## src/rtl/gate_drive_pkg.sv

```systemverilog
// gate_drive_pkg: shared types and parameter helpers for the gate_drive output stage.
//   gd_state_t       - burst controller states
//   calc_dt_cnt      - dead-time length in clock cycles
//   calc_max_on_cnt  - maximum RUN length in clock cycles
//   calc_stop_cnt    - maximum STOP wait for a terminating edge, in clock cycles
package gate_drive_pkg;

  typedef enum logic [2:0] {
    StIdle,
    StArm,
    StRun,
    StStop,
    StLock,
    StFault
  } gd_state_t;

  // Result must be at least 1 so every phase change gets a both-low gap.
  function automatic int unsigned calc_dt_cnt(input int unsigned clk_mhz,
                                              input int unsigned dead_time_ns);
    return (clk_mhz * dead_time_ns) / 1000;
  endfunction

  function automatic int unsigned calc_max_on_cnt(input int unsigned clk_mhz,
                                                  input int unsigned max_on_us);
    return clk_mhz * max_on_us;
  endfunction

  function automatic int unsigned calc_stop_cnt(input int unsigned clk_mhz,
                                                input int unsigned stop_timeout_us);
    return clk_mhz * stop_timeout_us;
  endfunction

endpackage

```

## src/rtl/gate_drive_if.sv

```systemverilog
// gate_drive_if: signal bundle between the drive source / monitor and gate_drive.
//   sgn     drive phase from the selector (synchronous to clk)
//   intr    interrupter enable (asynchronous)
//   ocd     over-current detect, active-high (asynchronous)
//   out_hi  high-side gate
//   out_lo  low-side gate
//   active  burst in progress
//   fault   over-current shutdown latched
// master: the side that drives sgn/intr/ocd. slave: gate_drive itself.
interface gate_drive_if;

  logic sgn;
  logic intr;
  logic ocd;
  logic out_hi;
  logic out_lo;
  logic active;
  logic fault;

  modport master (
    output sgn,
    output intr,
    output ocd,
    input  out_hi,
    input  out_lo,
    input  active,
    input  fault
  );

  modport slave (
    input  sgn,
    input  intr,
    input  ocd,
    output out_hi,
    output out_lo,
    output active,
    output fault
  );

endinterface

```

## src/rtl/gate_drive_sync2.sv

```systemverilog
// gate_drive_sync2: two-flop synchronizer for an asynchronous level input.
//   clk    destination clock
//   rst_n  asynchronous active-low reset (output resets to 0)
//   d      asynchronous input
//   q      synchronized output, two clk cycles of latency
module gate_drive_sync2 (
  input  logic clk,
  input  logic rst_n,
  input  logic d,
  output logic q
);

  logic meta_q;
  logic sync_q;

  always_ff @(posedge clk or negedge rst_n) begin
    if (!rst_n) begin
      meta_q <= 1'b0;
      sync_q <= 1'b0;
    end else begin
      meta_q <= d;
      sync_q <= meta_q;
    end
  end

  assign q = sync_q;

endmodule

```

## src/rtl/gate_drive.sv

```systemverilog
// gate_drive: turns the single-ended drive phase into complementary, dead-time separated
// bridge gate signals, gated into bursts by the interrupter, with a maximum on-time and a
// latched over-current shutdown.
//   clk    system clock
//   rst_n  asynchronous active-low reset
//   bus    gate_drive_if.slave: sgn, intr, ocd in; out_hi, out_lo, active, fault out
// All outputs are registered.
module gate_drive
  import gate_drive_pkg::*;
#(
  parameter int unsigned CLK_MHZ         = 100,
  parameter int unsigned DEAD_TIME_NS    = 100,
  parameter int unsigned MAX_ON_US       = 200,
  parameter int unsigned STOP_TIMEOUT_US = 4
) (
  input  logic         clk,
  input  logic         rst_n,
  gate_drive_if.slave  bus
);

  localparam int unsigned DtCnt    = calc_dt_cnt(CLK_MHZ, DEAD_TIME_NS);
  localparam int unsigned MaxOnCnt = calc_max_on_cnt(CLK_MHZ, MAX_ON_US);
  localparam int unsigned StopCnt  = calc_stop_cnt(CLK_MHZ, STOP_TIMEOUT_US);

  localparam int unsigned DtW = $clog2(DtCnt + 1);
  localparam int unsigned OnW = $clog2(MaxOnCnt + 1);
  localparam int unsigned StW = $clog2(StopCnt + 1);

  // The dead counter is loaded with DtCnt-1 on the edge cycle so that the gates are low for
  // exactly DtCnt registered cycles and the new phase appears DtCnt+1 cycles after the edge.
  localparam logic [DtW-1:0] DtLoad = DtW'(DtCnt - 1);
  localparam logic [OnW-1:0] OnLast = OnW'(MaxOnCnt - 1);
  localparam logic [OnW-1:0] OnMax  = OnW'(MaxOnCnt);
  localparam logic [StW-1:0] StLast = StW'(StopCnt - 1);
  localparam logic [StW-1:0] StMax  = StW'(StopCnt);

  logic intr_s;
  logic ocd_s;

  gate_drive_sync2 u_sync_intr (
    .clk   (clk),
    .rst_n (rst_n),
    .d     (bus.intr),
    .q     (intr_s)
  );

  gate_drive_sync2 u_sync_ocd (
    .clk   (clk),
    .rst_n (rst_n),
    .d     (bus.ocd),
    .q     (ocd_s)
  );

  gd_state_t      state_q, state_d;
  logic           sgn_q;
  logic           sgn_edge;
  logic [DtW-1:0] dt_q, dt_d;
  logic [OnW-1:0] on_cnt_q, on_cnt_d;
  logic [StW-1:0] stop_cnt_q, stop_cnt_d;
  logic           out_hi_q, out_hi_d;
  logic           out_lo_q, out_lo_d;
  logic           active_q, active_d;
  logic           fault_q, fault_d;
  logic           gating;
  logic           drive;

  assign sgn_edge = bus.sgn ^ sgn_q;

  always_comb begin
    state_d = state_q;
    case (state_q)
      StIdle:  if (intr_s) state_d = StArm;
      StArm: begin
        if (!intr_s) begin
          state_d = StIdle;
        end else if (sgn_edge) begin
          state_d = StRun;
        end
      end
      // An edge in the RUN->STOP cycle is deliberately not looked at: STOP ends on the next one.
      StRun:   if (!intr_s || (on_cnt_q == OnLast)) state_d = StStop;
      StStop:  if (sgn_edge || (stop_cnt_q == StLast)) state_d = StLock;
      StLock:  if (!intr_s) state_d = StIdle;
      StFault: if (!intr_s && !ocd_s) state_d = StIdle;
      default: state_d = StIdle;
    endcase
    // Over-current overrides every other transition; IDLE is already safe.
    if (ocd_s && (state_q != StIdle)) begin
      state_d = StFault;
    end
  end

  always_comb begin
    on_cnt_d = on_cnt_q;
    if ((state_q == StArm) && (state_d == StRun)) begin
      on_cnt_d = '0;
    end else if ((state_q == StRun) && (on_cnt_q != OnMax)) begin
      on_cnt_d = on_cnt_q + OnW'(1);
    end

    stop_cnt_d = stop_cnt_q;
    if ((state_q == StRun) && (state_d == StStop)) begin
      stop_cnt_d = '0;
    end else if ((state_q == StStop) && (stop_cnt_q != StMax)) begin
      stop_cnt_d = stop_cnt_q + StW'(1);
    end

    // Any edge, including one inside dead time, restarts the gap.
    dt_d = dt_q;
    if (sgn_edge) begin
      dt_d = DtLoad;
    end else if (dt_q != '0) begin
      dt_d = dt_q - DtW'(1);
    end
  end

  // Outputs are decoded from the next state so a FAULT entry drops the gates in the same cycle.
  always_comb begin
    gating   = (state_d == StRun) || (state_d == StStop);
    drive    = gating && !sgn_edge && (dt_q == '0);
    out_hi_d = drive && bus.sgn;
    out_lo_d = drive && !bus.sgn;
    active_d = gating;
    fault_d  = (state_d == StFault);
  end

  always_ff @(posedge clk or negedge rst_n) begin
    if (!rst_n) begin
      state_q    <= StIdle;
      sgn_q      <= 1'b0;
      dt_q       <= '0;
      on_cnt_q   <= '0;
      stop_cnt_q <= '0;
      out_hi_q   <= 1'b0;
      out_lo_q   <= 1'b0;
      active_q   <= 1'b0;
      fault_q    <= 1'b0;
    end else begin
      state_q    <= state_d;
      sgn_q      <= bus.sgn;
      dt_q       <= dt_d;
      on_cnt_q   <= on_cnt_d;
      stop_cnt_q <= stop_cnt_d;
      out_hi_q   <= out_hi_d;
      out_lo_q   <= out_lo_d;
      active_q   <= active_d;
      fault_q    <= fault_d;
    end
  end

  assign bus.out_hi = out_hi_q;
  assign bus.out_lo = out_lo_q;
  assign bus.active = active_q;
  assign bus.fault  = fault_q;

endmodule

```

## src/flat_wrapper.sv

```systemverilog
// flat-port wrapper written by rule: the top's interface ports become plain ports
module gate_drive_flat import gate_drive_pkg::*;
#(
  parameter int unsigned CLK_MHZ         = 100,
  parameter int unsigned DEAD_TIME_NS    = 100,
  parameter int unsigned MAX_ON_US       = 200,
  parameter int unsigned STOP_TIMEOUT_US = 4
)
  (clk, rst_n, bus_sgn, bus_intr, bus_ocd, bus_out_hi, bus_out_lo, bus_active, bus_fault);
  gate_drive_if bus_i ();
  input  logic clk;
  input  logic rst_n;
  input wire logic [$bits(bus_i.sgn)-1:0] bus_sgn;
  input wire logic [$bits(bus_i.intr)-1:0] bus_intr;
  input wire logic [$bits(bus_i.ocd)-1:0] bus_ocd;
  output wire logic [$bits(bus_i.out_hi)-1:0] bus_out_hi;
  output wire logic [$bits(bus_i.out_lo)-1:0] bus_out_lo;
  output wire logic [$bits(bus_i.active)-1:0] bus_active;
  output wire logic [$bits(bus_i.fault)-1:0] bus_fault;
  assign bus_i.sgn = bus_sgn;
  assign bus_i.intr = bus_intr;
  assign bus_i.ocd = bus_ocd;
  assign bus_out_hi = bus_i.out_hi;
  assign bus_out_lo = bus_i.out_lo;
  assign bus_active = bus_i.active;
  assign bus_fault = bus_i.fault;
  gate_drive #(.CLK_MHZ(CLK_MHZ), .DEAD_TIME_NS(DEAD_TIME_NS), .MAX_ON_US(MAX_ON_US), .STOP_TIMEOUT_US(STOP_TIMEOUT_US)) u_core (.clk(clk), .rst_n(rst_n), .bus(bus_i));
endmodule
```

## config.mk

```make
export PLATFORM = ihp-sg13g2
export DESIGN_NAME = gate_drive_flat
export DESIGN_NICKNAME = d
export VERILOG_FILES = /design/src/rtl/gate_drive_pkg.sv /design/src/rtl/gate_drive_if.sv /design/src/rtl/gate_drive_sync2.sv /design/src/rtl/gate_drive.sv /design/src/flat_wrapper.sv
export SDC_FILE = /design/constraint.sdc
export NUM_CORES = 1
export LEC_CHECK = 0
export BUFFER_PORTS_ARGS = -buffer_cell sg13g2_buf_2
export CAP_MARGIN = 20
export CORE_MARGIN = 20
export CORE_UTILIZATION = 52
export DETAILED_ROUTE_END_ITERATION = 10
export PLACE_DENSITY_LB_ADDON = 0.12
export SLEW_MARGIN = 30
export SYNTH_ARGS = -nofsm -noshare
export SYNTH_HDL_FRONTEND = slang
export SYNTH_SLANG_ARGS = --single-unit
```

## constraint.sdc

```tcl
create_clock -name clk -period 1.3 [get_ports clk]
set_input_delay 0.26 -clock clk [delete_from_list [all_inputs] [get_ports clk]]
set_output_delay 0.26 -clock clk [all_outputs]
set_load 0.02 [all_outputs]
```

# --- Yosys cells after proc, flatten, opt, wreduce, memory -nomap -nowiden ---
# Index checks and enable logic that the tools add are counted.
op_classes:
  n_addsub: 3
  eq_ne: 12
  mux: 15
  n_bitwise: 1
  n_reduce_logical: 24
ops:
  columns: ["cell", "count"]
  rows:
  - ["$mux 15", 2]
  - ["$mux 3", 8]
  - ["$mux 9", 2]
  - ["$pmux 3 s6", 1]
  - ["$add 15x1->15 const B", 1]
  - ["$eq 15x15->1 const B", 1]
  - ["$ne 15x15->1 const B", 1]
  - ["$eq 3x2->1 const B", 4]
  - ["$logic_and 1x1->1", 10]
  - ["$add 9x1->9 const B", 1]
  - ["$eq 3x3->1 const B", 3]
  - ["$eq 9x9->1 const B", 1]
  - ["$ne 9x9->1 const B", 1]
  - ["$mux 4", 2]
  - ["$reduce_bool 2->1", 3]
  - ["$logic_not 1->1", 4]
  - ["$logic_not 4->1", 1]
  - ["$reduce_bool 4->1", 1]
  - ["$sub 4x1->4 const B", 1]
  - ["$eq 3x1->1 const B", 1]
  - ["$logic_not 3->1", 1]
  - ["$logic_or 1x1->1", 3]
  - ["$reduce_bool 3->1", 1]
  - ["$xor 1x1->1", 1]
word_totals:
  ff_bits: 40
  input_bits: 5
  output_inout_bits: 4
  word_cells: 68

# --- Longest topological paths before layout ---
# Gate-level depths: netlist of run 1.
logic_depth:
  word_depth: 10
  mapped_depth: 6
  depth_no_buf: 4

# --- Hierarchy ---
# A second synthesis of run 1 with hierarchy kept.
unflattened:
  hier_cells: 189
  area_unflattened_um2: 3514.5
by_module_without_submodules:
  columns: ["module", "n_inst", "cells_each", "area_per_inst_um2", "seq_area_each_um2"]
  rows:
  - ["gate_drive", 1, 185, 3318.5, 1714.6]
  - ["gate_drive_sync2", 2, 2, 98.0, 98.0]

# --- Least setup slack after synthesis of run 1 ---
# OpenSTA, ideal clock, no wires.
synth_path:
  path_type: "register to register"
  start: "register, netlist name u_core.bus.active"
  end: "register u_core.stop_cnt_q[0]"
  setup_time_ns: 0.138
  arrival_time_ns: 1.033
  slack_ns: 0.128
  stages_incl_launch_ff: 6
  n_path_buf: 1
  cell_sequence: "dfrbpq_1 > buf_4 > nor2b_2 > nand2_1 > nor3_1 > nor3_1"
synth_lines:
  columns: ["element", "line_no", "source"]
  rows:
  - ["to (signal assigned)", "gate_drive.sv:143", "stop_cnt_q <= stop_cnt_d;"]
  - ["to (decl)", "gate_drive.sv:59", "logic [StW-1:0] stop_cnt_q, stop_cnt_d;"]

==> results of run 1 <==
[kinds of logic (layout without fill, tap and decap cells)]
family                    Yosys count  count (layout)
muxes                               2               2
and+or+nand+nor                   111             111
AOI/OAI and AO/OA                  28              28
buffers and inverters              20              51
DFF                                39              39
xor gates and xnor gates           16              16
[critical path, stage by stage (launching register included)]
cell      delay [ns]
dfrbpq_1        0.28
nand2b_2        0.13
or4_1           0.26
nor4_2          0.17
buf_2           0.16
nor3_1          0.06
[placed cells by master, fill, tap and decap left out, types with 2 or more instances in the layout]
master	count
a21o_1	3
a21oi_1	10
a221oi_1	2
and2_1	4
and4_1	4
buf_1	17
buf_2	12
buf_4	9
dfrbpq_1	39
inv_1	13
mux2_1	2
nand2_1	11
nand2b_1	10
nand3_1	7
nand3b_1	4
nand4_1	9
nor2_1	17
nor2b_1	6
nor3_1	20
nor4_1	5
nor4_2	2
o21ai_1	12
or2_1	2
or3_1	2
or4_1	4
xnor2_1	11
xor2_1	5
[area by class of cell]
type                       instances  area (µm²)
inverter                          12        65.3
multi-input combinational        157        1630
timing repair buffer              29         232
sequential                        39        1910
clock buffer                       9         131
fill                             339        2650
clock inverter                     1        5.44
[power by group through the flow]
stage                     sequential, µW  combinational (µW)  clock, µW
after floorplan                     2120                 334          0
after global placement              2160                 403          0
after detailed placement            2180                 418          0
after CTS                           2160                 423        537
after global routing                2190                 474        581
final                               2160                 424        522
[stage by stage]
stage	cells	utilization (%)	setup WS, ns
after floorplan	216	-	0.128
after global placement	237	57.7	0.144
after detailed placement	237	57.7	0.110
after CTS	247	59.8	0.0924
after global routing	247	60.0	0.0223
final	247	60.0	0.116
[flip-flops by register name (all words and copies together) (netlist names)]
name                       flops
u_core.u_sync_intr.meta_q      1
u_core.bus.active              1
u_core.u_sync_ocd.q            1
u_core.bus.out_hi              1
u_core.stop_cnt_q              9
u_core.state_q                 2
u_core.u_sync_ocd.meta_q       1
u_core.u_sync_intr.q           1
u_core.bus.fault               1
u_core.sgn_q                   1
u_core.dt_q                    4
u_core.on_cnt_q               15
u_core.bus.out_lo              1
[worst paths after layout]
path	from	to
worst max-delay path	u_core.bus.active	u_core.stop_cnt_q[7]
worst min-delay path	bus_intr	u_core.u_sync_intr.meta_q
worst min register to register	u_core.u_sync_ocd.meta_q	u_core.u_sync_ocd.q
min in group asynchronous	rst_n	u_core.on_cnt_q[5]
max in group asynchronous	rst_n	u_core.stop_cnt_q[5]
worst max register to register	u_core.bus.active	u_core.stop_cnt_q[7]
[per-layer routing]
layer | track usage (%) | up-vias | wire length [µm]
Metal5 | 0 | - | 0
Metal4 | 0.333 | 0 | 186
Metal3 | 8.77 | 33 | 2510
Metal1 | - | 851 | -
Metal2 | 13.9 | 754 | 3070
[timing repair]
item / 4_1_cts / 5_1_grt
resized for setup: 0 / 2
hold buffers: 0 / 0
setup buffers: 0 / 0
setup endpoints to repair: 0 / 8
==> metrics, run 1 <==
I/O pins=9; endpoints failing hold=0; outcome=finished, final reports clean; Routed WL=about 5800 µm; largest net degree at the start of global routing=9; Pre-antenna DRT Iters=4; VDD IR max=0.00798 V; sw frac=21.7%; Worst Hold Depth=1; die area=~15,000 µm²; post-DR vias/cell=6.63; Min Hold Slack=about 0.12 ns; part of the power in registers=69.5%; Net Switching=675 µW; Synthesized Nets=~220; Clock Latency Late Sink=0.23 ns; n_taps=0; crit path DAT=approximately 1.3 ns; Synth Flop Type=dfrbpq_1; nets=~250; vias in the first global route=between 1,500 and 2,000; Final GP Congestion=~0.47; post-route ant nets=0; DRC viols=0; Initial Utilization=55.4%; Leak=between 0.15 and 0.2 µW; CTS buffer count=9; cell with the most instances after synthesis=dfrbpq_1; FP Rows=21; xor/xnor share of the synthesized area=6.32%; Slew @ Worst Pin=between 0.3 and 0.4 ns; Ys Warns=1; CP max FO=8; I/O Buffers=8; max-fanout violation count=0; Routed WL per cell=between 20 and 25 µm; largest area contributor in the netlist=dfrbpq_1; Worst Hold Class=input port to flip-flop; RSZ-0062 raised after global routing=false; Commonest cells post-synth=dfrbpq_1, nor3_1, nor2_1, inv_1, o21ai_1; clock sink count=39; Internal=2430 µW; Distinct cells, synth=32; post-route setup TNS=0 ns; PD cells=~800 nW/µm²; n_diodes=0; Compound-Gate Fraction of Synth Area=under 10%; Reg2Reg Depth=5; Die Height=~120 µm; Clock Skew=~0.005 ns; H-tree lvl count=3; CP Launch Type=flip-flop; total power=slightly above 3000 µW; Comb power frac=between 10% and 20%; first-pass GRT wire length=9810 µm; placement-stage cell area=around 3800 µm²; Design Area, Final=around 4000 µm²; period utilization=91.1%; Setup Crit Path Kind=flip-flop to flip-flop; R2R setup slack=about 0.12 ns; fin. max-slew vios=0; clock share of power=between 15 and 20%; maxcap violations=0; Root Driver=buf_4; gr usage total=under 10%; Synth area leaders=dfrbpq_1, nor3_1, xnor2_1; area share of the largest cell type after synthesis=52.0%; syn avg cell area=~17 µm²; #FFs+latches synth=39; Syn-to-layout area delta=8.30%; worst relative slew slack=87.2%; layout cell share with drive strength beyond 1=between 10% and 20%; clk slew on worst S/H paths=roughly 0.040 ns; core area=roughly 6600 µm²; Syn Inst Count=between 200 and 250; Post-Syn Area=between 3000 and 4000 µm²; Max clock buf depth=2; register area share after synthesis=between 50% and 60%; Iteration-0 DRC Markers=between 90 and 100; fin crit period=1.18 ns; GRT overflow=0; fmax=around 840 MHz; largest family of logic cells by synthesized area=simple AND/OR/NAND/NOR gates; CTS tree=done; Final HPWL DP=4190 µm; crit end category=flip-flop; via count=about 1,600; Setup Viol. Count Final=0; required time of the critical path=around 1.4 ns; initial antenna violation count=0; die width=roughly 120 µm; post-synthesis simple-gate area fraction=about 30%; mux cell area share after synthesis=0.988%
Power figures use the tool's default switching activity.
==> run 2: changes to the inputs <==
--- a/config.mk
+++ b/config.mk
@@ -10,6 +10,7 @@
 export CORE_MARGIN = 20
 export CORE_UTILIZATION = 52
 export DETAILED_ROUTE_END_ITERATION = 10
+export GPL_TIMING_DRIVEN = 0
 export PLACE_DENSITY_LB_ADDON = 0.12
 export SLEW_MARGIN = 30
 export SYNTH_ARGS = -nofsm -noshare
==> metrics, run 2 (synthesis results as in run 1) <==
outcome=finished, final reports clean (unchanged); clock sink count=39 (unchanged); CTS buffer count=9 (unchanged); required time of the critical path=1.41 ns (about the same); CP Launch Type=flip-flop (unchanged); core area=6630 µm² (unchanged); Top Registers=u_core.on_cnt_q x15, u_core.stop_cnt_q x9, u_core.dt_q x4 (unchanged); grt Metal4 use=0.0605% (was 0.333%); Root Driver=buf_4 (unchanged); CP max FO=8 (unchanged); die area=15,400 µm² (unchanged); stages on the worst setup path=6 (was 5); layout cell share with drive strength beyond 1=13.3% (was 10.5%); nets=261 (was 253); register with the most flip-flops=u_core.on_cnt_q (unchanged); I/O pins=9 (unchanged); Metal3 global-route usage=8.18% (was 8.77%); family with the most delay on the worst path=simple AND/OR/NAND/NOR gates (unchanged); via count=1,665 (was 1,638); ordered cell list for the critical path=buf_4 > buf_2 > nor2b_2 > nand3_1 > nor3_1 > mux2_1 (was nand2b_2 > or4_1 > nor4_2 > buf_2 > nor3_1); Clock Skew=0.00596 ns (was 0.00490 ns); H-tree lvl count=3 (unchanged); fmax=809 MHz (was 845 MHz); crit end category=flip-flop (unchanged); sw frac=21.5% (was 21.7%); total power=3120 µW (was 3100 µW); maxcap violations=0 (unchanged); Die Height=124 µm (unchanged); Hold Buf Count CTS=0 (unchanged); CTS tree=done (unchanged); Initial Utilization=55.4% (unchanged); initial antenna violation count=0 (unchanged); DRC viols=0 (unchanged); Clock Latency Late Sink=0.23 ns (about the same); Comb power frac=14.8% (was 13.6%); Critical-path top delay cell=nand3_1 (was dfrbpq_1); number of flip-flops in the largest register=15 (unchanged); fin. max-slew vios=0 (unchanged); Iteration-0 DRC Markers=124 (was 99); Worst Hold Class=input port to flip-flop (unchanged); WP buf/inv=2 (was 1); max-fanout violation count=0 (unchanged); period utilization=95.1% (was 91.1%); endpoints failing hold=0 (unchanged); n_diodes=0 (unchanged); first-pass GRT wire length=9390 µm (was 9810 µm); clock share of power=16.4% (was 16.8%); die width=124 µm (unchanged); most frequent cells in the layout=dfrbpq_1, buf_1, nor3_1, nor2_1, buf_2 (was dfrbpq_1, nor3_1, nor2_1, buf_1, inv_1); n_taps=0 (unchanged); Net Switching=670 µW (was 675 µW); FP Rows=21 (unchanged); post-DR vias/cell=6.53 (was 6.63); commonest non-fill, non-tap cell in the layout=dfrbpq_1 (unchanged); gr usage total=5.36% (was 5.58%); largest net degree at the start of global routing=9 (unchanged); crit path DAT=1.35 ns (was 1.29 ns); post-route ant nets=0 (unchanged); Filler cells=350 (was 339); Setup Viol. Count Final=0 (unchanged); Final HPWL DP=4340 µm (was 4190 µm); Syn-to-layout area delta=11.4% (was 8.30%); Final GP Congestion=0.470 (was 0.466); GRT overflow=0 (unchanged); Pre-antenna DRT Iters=4 (unchanged); Slew @ Worst Pin=0.331 ns (was 0.322 ns); Setup Crit Path Kind=flip-flop to flip-flop (unchanged); Worst Hold Depth=1 (unchanged); vias in the first global route=1,641 (was 1,695); worst relative slew slack=86.8% (was 87.2%); Routed WL per cell=22.6 µm (was 23.3 µm); critical path's largest stage delay=0.24 ns (was 0.28 ns); global-route Metal2 utilization=13.9% (about the same); GRT busiest layer=Metal2 (unchanged); I/O Buffers=8 (unchanged); VDD IR max=0.00960 V (was 0.00798 V); part of the power in registers=68.8% (was 69.5%); Max clock buf depth=2 (unchanged); Non-Filler Instances=255 (was 247); Leak=0.176 µW (was 0.183 µW); clk slew on worst S/H paths=0.04 ns (about the same); Internal=2450 µW (was 2430 µW); Routed WL=5770 µm (was 5760 µm); PD cells=763 nW/µm² (was 781 nW/µm²); fin crit period=1.24 ns (was 1.18 ns); Reg2Reg Depth=6 (was 5); R2R setup slack=0.06 ns (was 0.12 ns); # placed instances=240 (was 237)
==> run 2: changes by cell type in the layout (fill, tap and decap cells not counted), sizes merged <==
cell  delta
buf      +8
==> run 2: path summary, 6_finish.rpt <==
kind / from / endpoint
max: u_core.state_q[2] / u_core.on_cnt_q[14]
min: bus_intr / u_core.u_sync_intr.meta_q
max reg2reg: u_core.state_q[2] / u_core.on_cnt_q[14]
min reg2reg: u_core.u_sync_intr.meta_q / u_core.u_sync_intr.q
max in group asynchronous: rst_n / u_core.u_sync_ocd.q
min in group asynchronous: rst_n / u_core.on_cnt_q[8]
==> run 2: final cells by class <==
class / instances / area [µm²] / area share, %
Sequential cell: 39 / 1910 / 46.7
Multi-Input combinational cell: 157 / 1660 / 40.6
Timing Repair Buffer: 29 / 241 / 5.90
Clock buffer: 9 / 131 / 3.19
Buffer: 8 / 74.4 / 1.82
Inverter: 12 / 65.3 / 1.60
Clock inverter: 1 / 5.44 / 0.133
==> run 2: repair_timing <==
action	CTS	global route
setup endpoints to repair	15	17
setup buffers	2	3
gates resized for setup	5	6
pin swaps	1	4
==> run 2: worst reg2reg max path, stage by stage (launching register included) <==
cell and delay, ns:
dfrbpq_1 0.17, buf_4 0.07, buf_2 0.11, nor2b_2 0.15, nand3_1 0.24, nor3_1 0.19, mux2_1 0.19
==> run 2: power groups by stage <==
stage               Sequential (µW)  Combinational [µW]  Clock (µW)
floorplan                      2120                 334           0
global placement               2150                 407           0
detailed placement             2160                 447           0
CTS                            2140                 454         530
global route                   2170                 509         569
finish                         2150                 462         513
==> run 2: per-stage QoR <==
step / setup slack [ns] / util, % / instance area, µm² / setup TNS, ns / hold slack [ns]
finish: 0.0638 / 61.7 / 4090 / 0 / 0.124
global route: -0.0142 / 61.7 / 4090 / -0.0429 / 0.0999
CTS: 0.0186 / 60.8 / 4030 / 0 / 0.112
detailed placement: -0.160 / 58.2 / 3860 / -2.00 / 0.186
global placement: -0.105 / 56.5 / 3740 / -1.29 / 0.186
floorplan: 0.128 / - / 3670 / 0 / 0.184
==> run 2: layer usage <==
layer   up-vias  routed length [µm]
Metal3       35                2410
Metal4        0                 214
Metal2      761                3140
Metal1      869                   -
Metal5        -                   0
==> run 3: changes to the inputs <==
--- a/config.mk
+++ b/config.mk
@@ -7,7 +7,6 @@
 export LEC_CHECK = 0
 export BUFFER_PORTS_ARGS = -buffer_cell sg13g2_buf_2
 export CAP_MARGIN = 20
-export CORE_MARGIN = 20
 export CORE_UTILIZATION = 52
 export DETAILED_ROUTE_END_ITERATION = 10
 export GPL_TIMING_DRIVEN = 0
@@ -15,4 +14,5 @@
 export SLEW_MARGIN = 30
 export SYNTH_ARGS = -nofsm -noshare
 export SYNTH_HDL_FRONTEND = slang
+export SYNTH_HIERARCHICAL = 1
 export SYNTH_SLANG_ARGS = --single-unit
==> metrics, run 3 <==
n_taps=0 (unchanged); GRT overflow=0 (unchanged); core area=6480 µm² (was 6630 µm²); post-DR vias/cell=6.29 (was 6.53); Synth Flop Type=dfrbpq_1 (unchanged); VDD IR max=0.00503 V (was 0.00960 V); die area=13,700 µm² (was 15,400 µm²); CP max FO=8 (unchanged); Pre-antenna DRT Iters=4 (unchanged); via count=1,435 (was 1,665); sw frac=20.2% (was 21.5%); crit path from=u_core/state_q[2] (was u_core.state_q[2]); register with the most flip-flops=u_core/on_cnt_q (was u_core.on_cnt_q); CTS buffer count=9 (unchanged); vias in the first global route=1,405 (was 1,641); Filler cells=341 (was 350); Root Driver=buf_4 (unchanged); nets=234 (was 261); Iteration-0 DRC Markers=84 (was 124); FP Rows=21 (unchanged); first-pass GRT wire length=8040 µm (was 9390 µm); Max Used Layer=Metal5 (was Metal4); cell with the most instances after synthesis=dfrbpq_1 (unchanged); Setup Crit Path Kind=flip-flop to flip-flop (unchanged); Synth area leaders=dfrbpq_1, xor2_1, nor2_1 (was dfrbpq_1, nor3_1, xnor2_1); total power=3070 µW (was 3120 µW); register area share after synthesis=54.4% (was 52.0%); Post-Syn Area=3510 µm² (was 3670 µm²); part of the power in registers=70.3% (was 68.8%); syn avg cell area=18.6 µm² (was 17.0 µm²); post-route ant nets=0 (unchanged); worst relative slew slack=90.2% (was 86.8%); Non-Filler Instances=228 (was 255); crit-path most repeated cell=buf_8; Final GP Congestion=0.458 (was 0.470); Critical-path top delay cell=dfrbpq_2 (was nand3_1); #FFs+latches synth=39 (unchanged); maxcap violations=0 (unchanged); WL Metal4=81 µm (was 214 µm); min-delay src=bus_ocd (was bus_intr); fin crit period=1.20 ns (was 1.24 ns); commonest non-fill, non-tap cell in the layout=dfrbpq_1 (unchanged); clock sink count=39 (unchanged); Initial Utilization=54.3% (was 55.4%); critical path's largest stage delay=0.20 ns (was 0.24 ns); PD cells=776 nW/µm² (was 763 nW/µm²); RSZ-0062 raised after global routing=false; I/O pins=9 (unchanged); Max clock buf depth=2 (unchanged); Synthesized Nets=194 (was 221); largest area contributor in the netlist=dfrbpq_1 (unchanged); period utilization=92.1% (was 95.1%); ordered cell list for the critical path=buf_8 > buf_8 > nor4_2 > nand4_1 > o21ai_1 > buf_8 > buf_1 > nor2_2 (was buf_4 > buf_2 > nor2b_2 > nand3_1 > nor3_1 > mux2_1); placement-stage cell area=3680 µm² (was 3860 µm²); number of flip-flops in the largest register=15 (unchanged); Net Switching=618 µW (was 670 µW); Slew @ Worst Pin=0.246 ns (was 0.331 ns); fin. max-slew vios=0 (unchanged); DRC viols=0 (unchanged); initial antenna violation count=0 (unchanged); max-fanout violation count=0 (unchanged); R2R setup slack=0.10 ns (was 0.06 ns); Leak=0.178 µW (was 0.176 µW); endpoints failing hold=0 (unchanged); H-tree lvl count=3 (unchanged); WP buf/inv=4 (was 2); Die Height=117 µm (was 124 µm); crit path DAT=1.31 ns (was 1.35 ns); # placed instances=210 (was 240); Ys Warns=6 (was 1); CTS tree=done (unchanged); Design Area, Final=3950 µm² (was 4090 µm²); Routed WL per cell=21.4 µm (was 22.6 µm); WL Metal3=2110 µm (was 2410 µm); I/O Buffers=8 (unchanged); gr usage total=5.31% (was 5.36%); Commonest cells post-synth=dfrbpq_1, nor2_1, xor2_1, nand3_1, o21ai_1 (was dfrbpq_1, nor3_1, nor2_1, inv_1, o21ai_1); family with the most delay on the worst path=simple AND/OR/NAND/NOR gates (unchanged); Worst Hold Class=input port to flip-flop (unchanged); outcome=finished, final reports clean (unchanged); Comb power frac=13.2% (was 14.8%); CP Launch Type=flip-flop (unchanged); fmax=835 MHz (was 809 MHz); Clock Latency Late Sink=0.22 ns (was 0.23 ns); largest net degree at the start of global routing=9 (unchanged); Top Registers=u_core/on_cnt_q x15, u_core/stop_cnt_q x9, u_core/dt_q x4 (was u_core.on_cnt_q x15, u_core.stop_cnt_q x9, u_core.dt_q x4); Syn-to-layout area delta=12.4% (was 11.4%); required time of the critical path=1.41 ns (about the same); crit end category=flip-flop (unchanged); clk slew on worst S/H paths=0.04 ns (about the same); most frequent cells in the layout=dfrbpq_1, buf_1, nor2_1, xor2_1 (was dfrbpq_1, buf_1, nor3_1, nor2_1, buf_2); n_diodes=0 (unchanged); Setup Viol. Count Final=0 (unchanged); Syn Inst Count=189 (was 216); Distinct cells, synth=31 (was 32); Clock Skew=0.00489 ns (was 0.00596 ns); area share of the largest cell type after synthesis=54.4% (was 52.0%); wl on Metal2=2680 µm (was 3140 µm); die width=117 µm (was 124 µm); post-route setup TNS=0 ns (unchanged); clock share of power=16.5% (was 16.4%); layout cell share with drive strength beyond 1=19.7% (was 13.3%); Critical R2R Launch=u_core/state_q[2] (was u_core.state_q[2]); Final HPWL DP=3540 µm (was 4340 µm); Routed WL=4870 µm (was 5770 µm); Internal=2450 µW (about the same); Min Hold Slack=0.125 ns (was 0.124 ns)
## run 3: changes by cell type after synthesis, sizes merged, moves of 3 or more
cell,before,now
a21oi,10,7
and2,4,1
inv,12,4
nand2b,11,8
nand3,7,12
nor2,17,30
nor2b,7,2
nor3,20,4
xnor2,11,5
xor2,5,17
## run 3: layer usage
layer | GRT usage [%] | vias to the layer above
Metal5 | 0 | -
Metal4 | 0 | 2
Metal3 | 8.21 | 29
Metal2 | 13.7 | 639
Metal1 | - | 765
## run 3: power by group through the flow
stage,registers [µW],logic (µW),clock network [µW]
4_1_cts,2150,397,527
3_3_place_gp,2160,359,0
2_1_floorplan,2130,293,0
3_5_place_dp,2170,387,0
6_report,2160,405,507
5_1_grt,2180,459,577
## run 3: worst paths after layout
check	endpoint	cells past startpoint
worst max-delay path	u_core/stop_cnt_q[0]	8
worst min-delay path	u_core/u_sync_ocd/meta_q	1
worst max register to register	u_core/stop_cnt_q[0]	8
worst min register to register	u_core/u_sync_intr/q	0
max in group asynchronous	u_core/bus.out_hi	4
min in group asynchronous	u_core/dt_q[3]	2
## run 3: repair_timing
item | 4_1_cts | 5_1_grt
setup buffers | 3 | 6
setup endpoints to repair | 19 | 18
hold buffers | 0 | 0
pin swaps | 4 | 9
resized for setup | 7 | 9
## run 3: worst reg2reg max path, stage by stage (launching register included)
cell	delay (ns)
dfrbpq_2	0.20
buf_8	0.08
buf_8	0.08
nor4_2	0.17
nand4_1	0.18
o21ai_1	0.16
buf_8	0.12
buf_1	0.07
nor2_2	0.03
## run 3: cells by family (layout without fill, tap and decap cells)
group	Yosys count	count (layout)	synth area share, %
AND/OR/NAND/NOR	96	96	27.2
buffers and inverters	11	50	3.72
XOR/XNOR	22	22	9.09
AO/OA/AOI/OAI	21	21	5.68
flip-flops	39	39	54.4
## run 3: through the flow
step / setup slack, ns / utilization [%]
3_5_place_dp: -0.344 / 56.8
4_1_cts: 0.00763 / 59.7
6_report: 0.103 / 61.0
5_1_grt: 0.00252 / 61.0
3_3_place_gp: -0.0501 / 55.4
2_1_floorplan: 0.149 / -
## run 3: final cells by class
cell class | instances | area (µm²) | area share (%)
buffer | 6 | 85.3 | 2.16
clock buffer | 9 | 131 | 3.31
clock inverter | 1 | 5.44 | 0.138
inverter | 4 | 21.8 | 0.551
multi-input combinational | 139 | 1470 | 37.3
sequential | 39 | 1920 | 48.5
timing repair buffer | 30 | 319 | 8.08
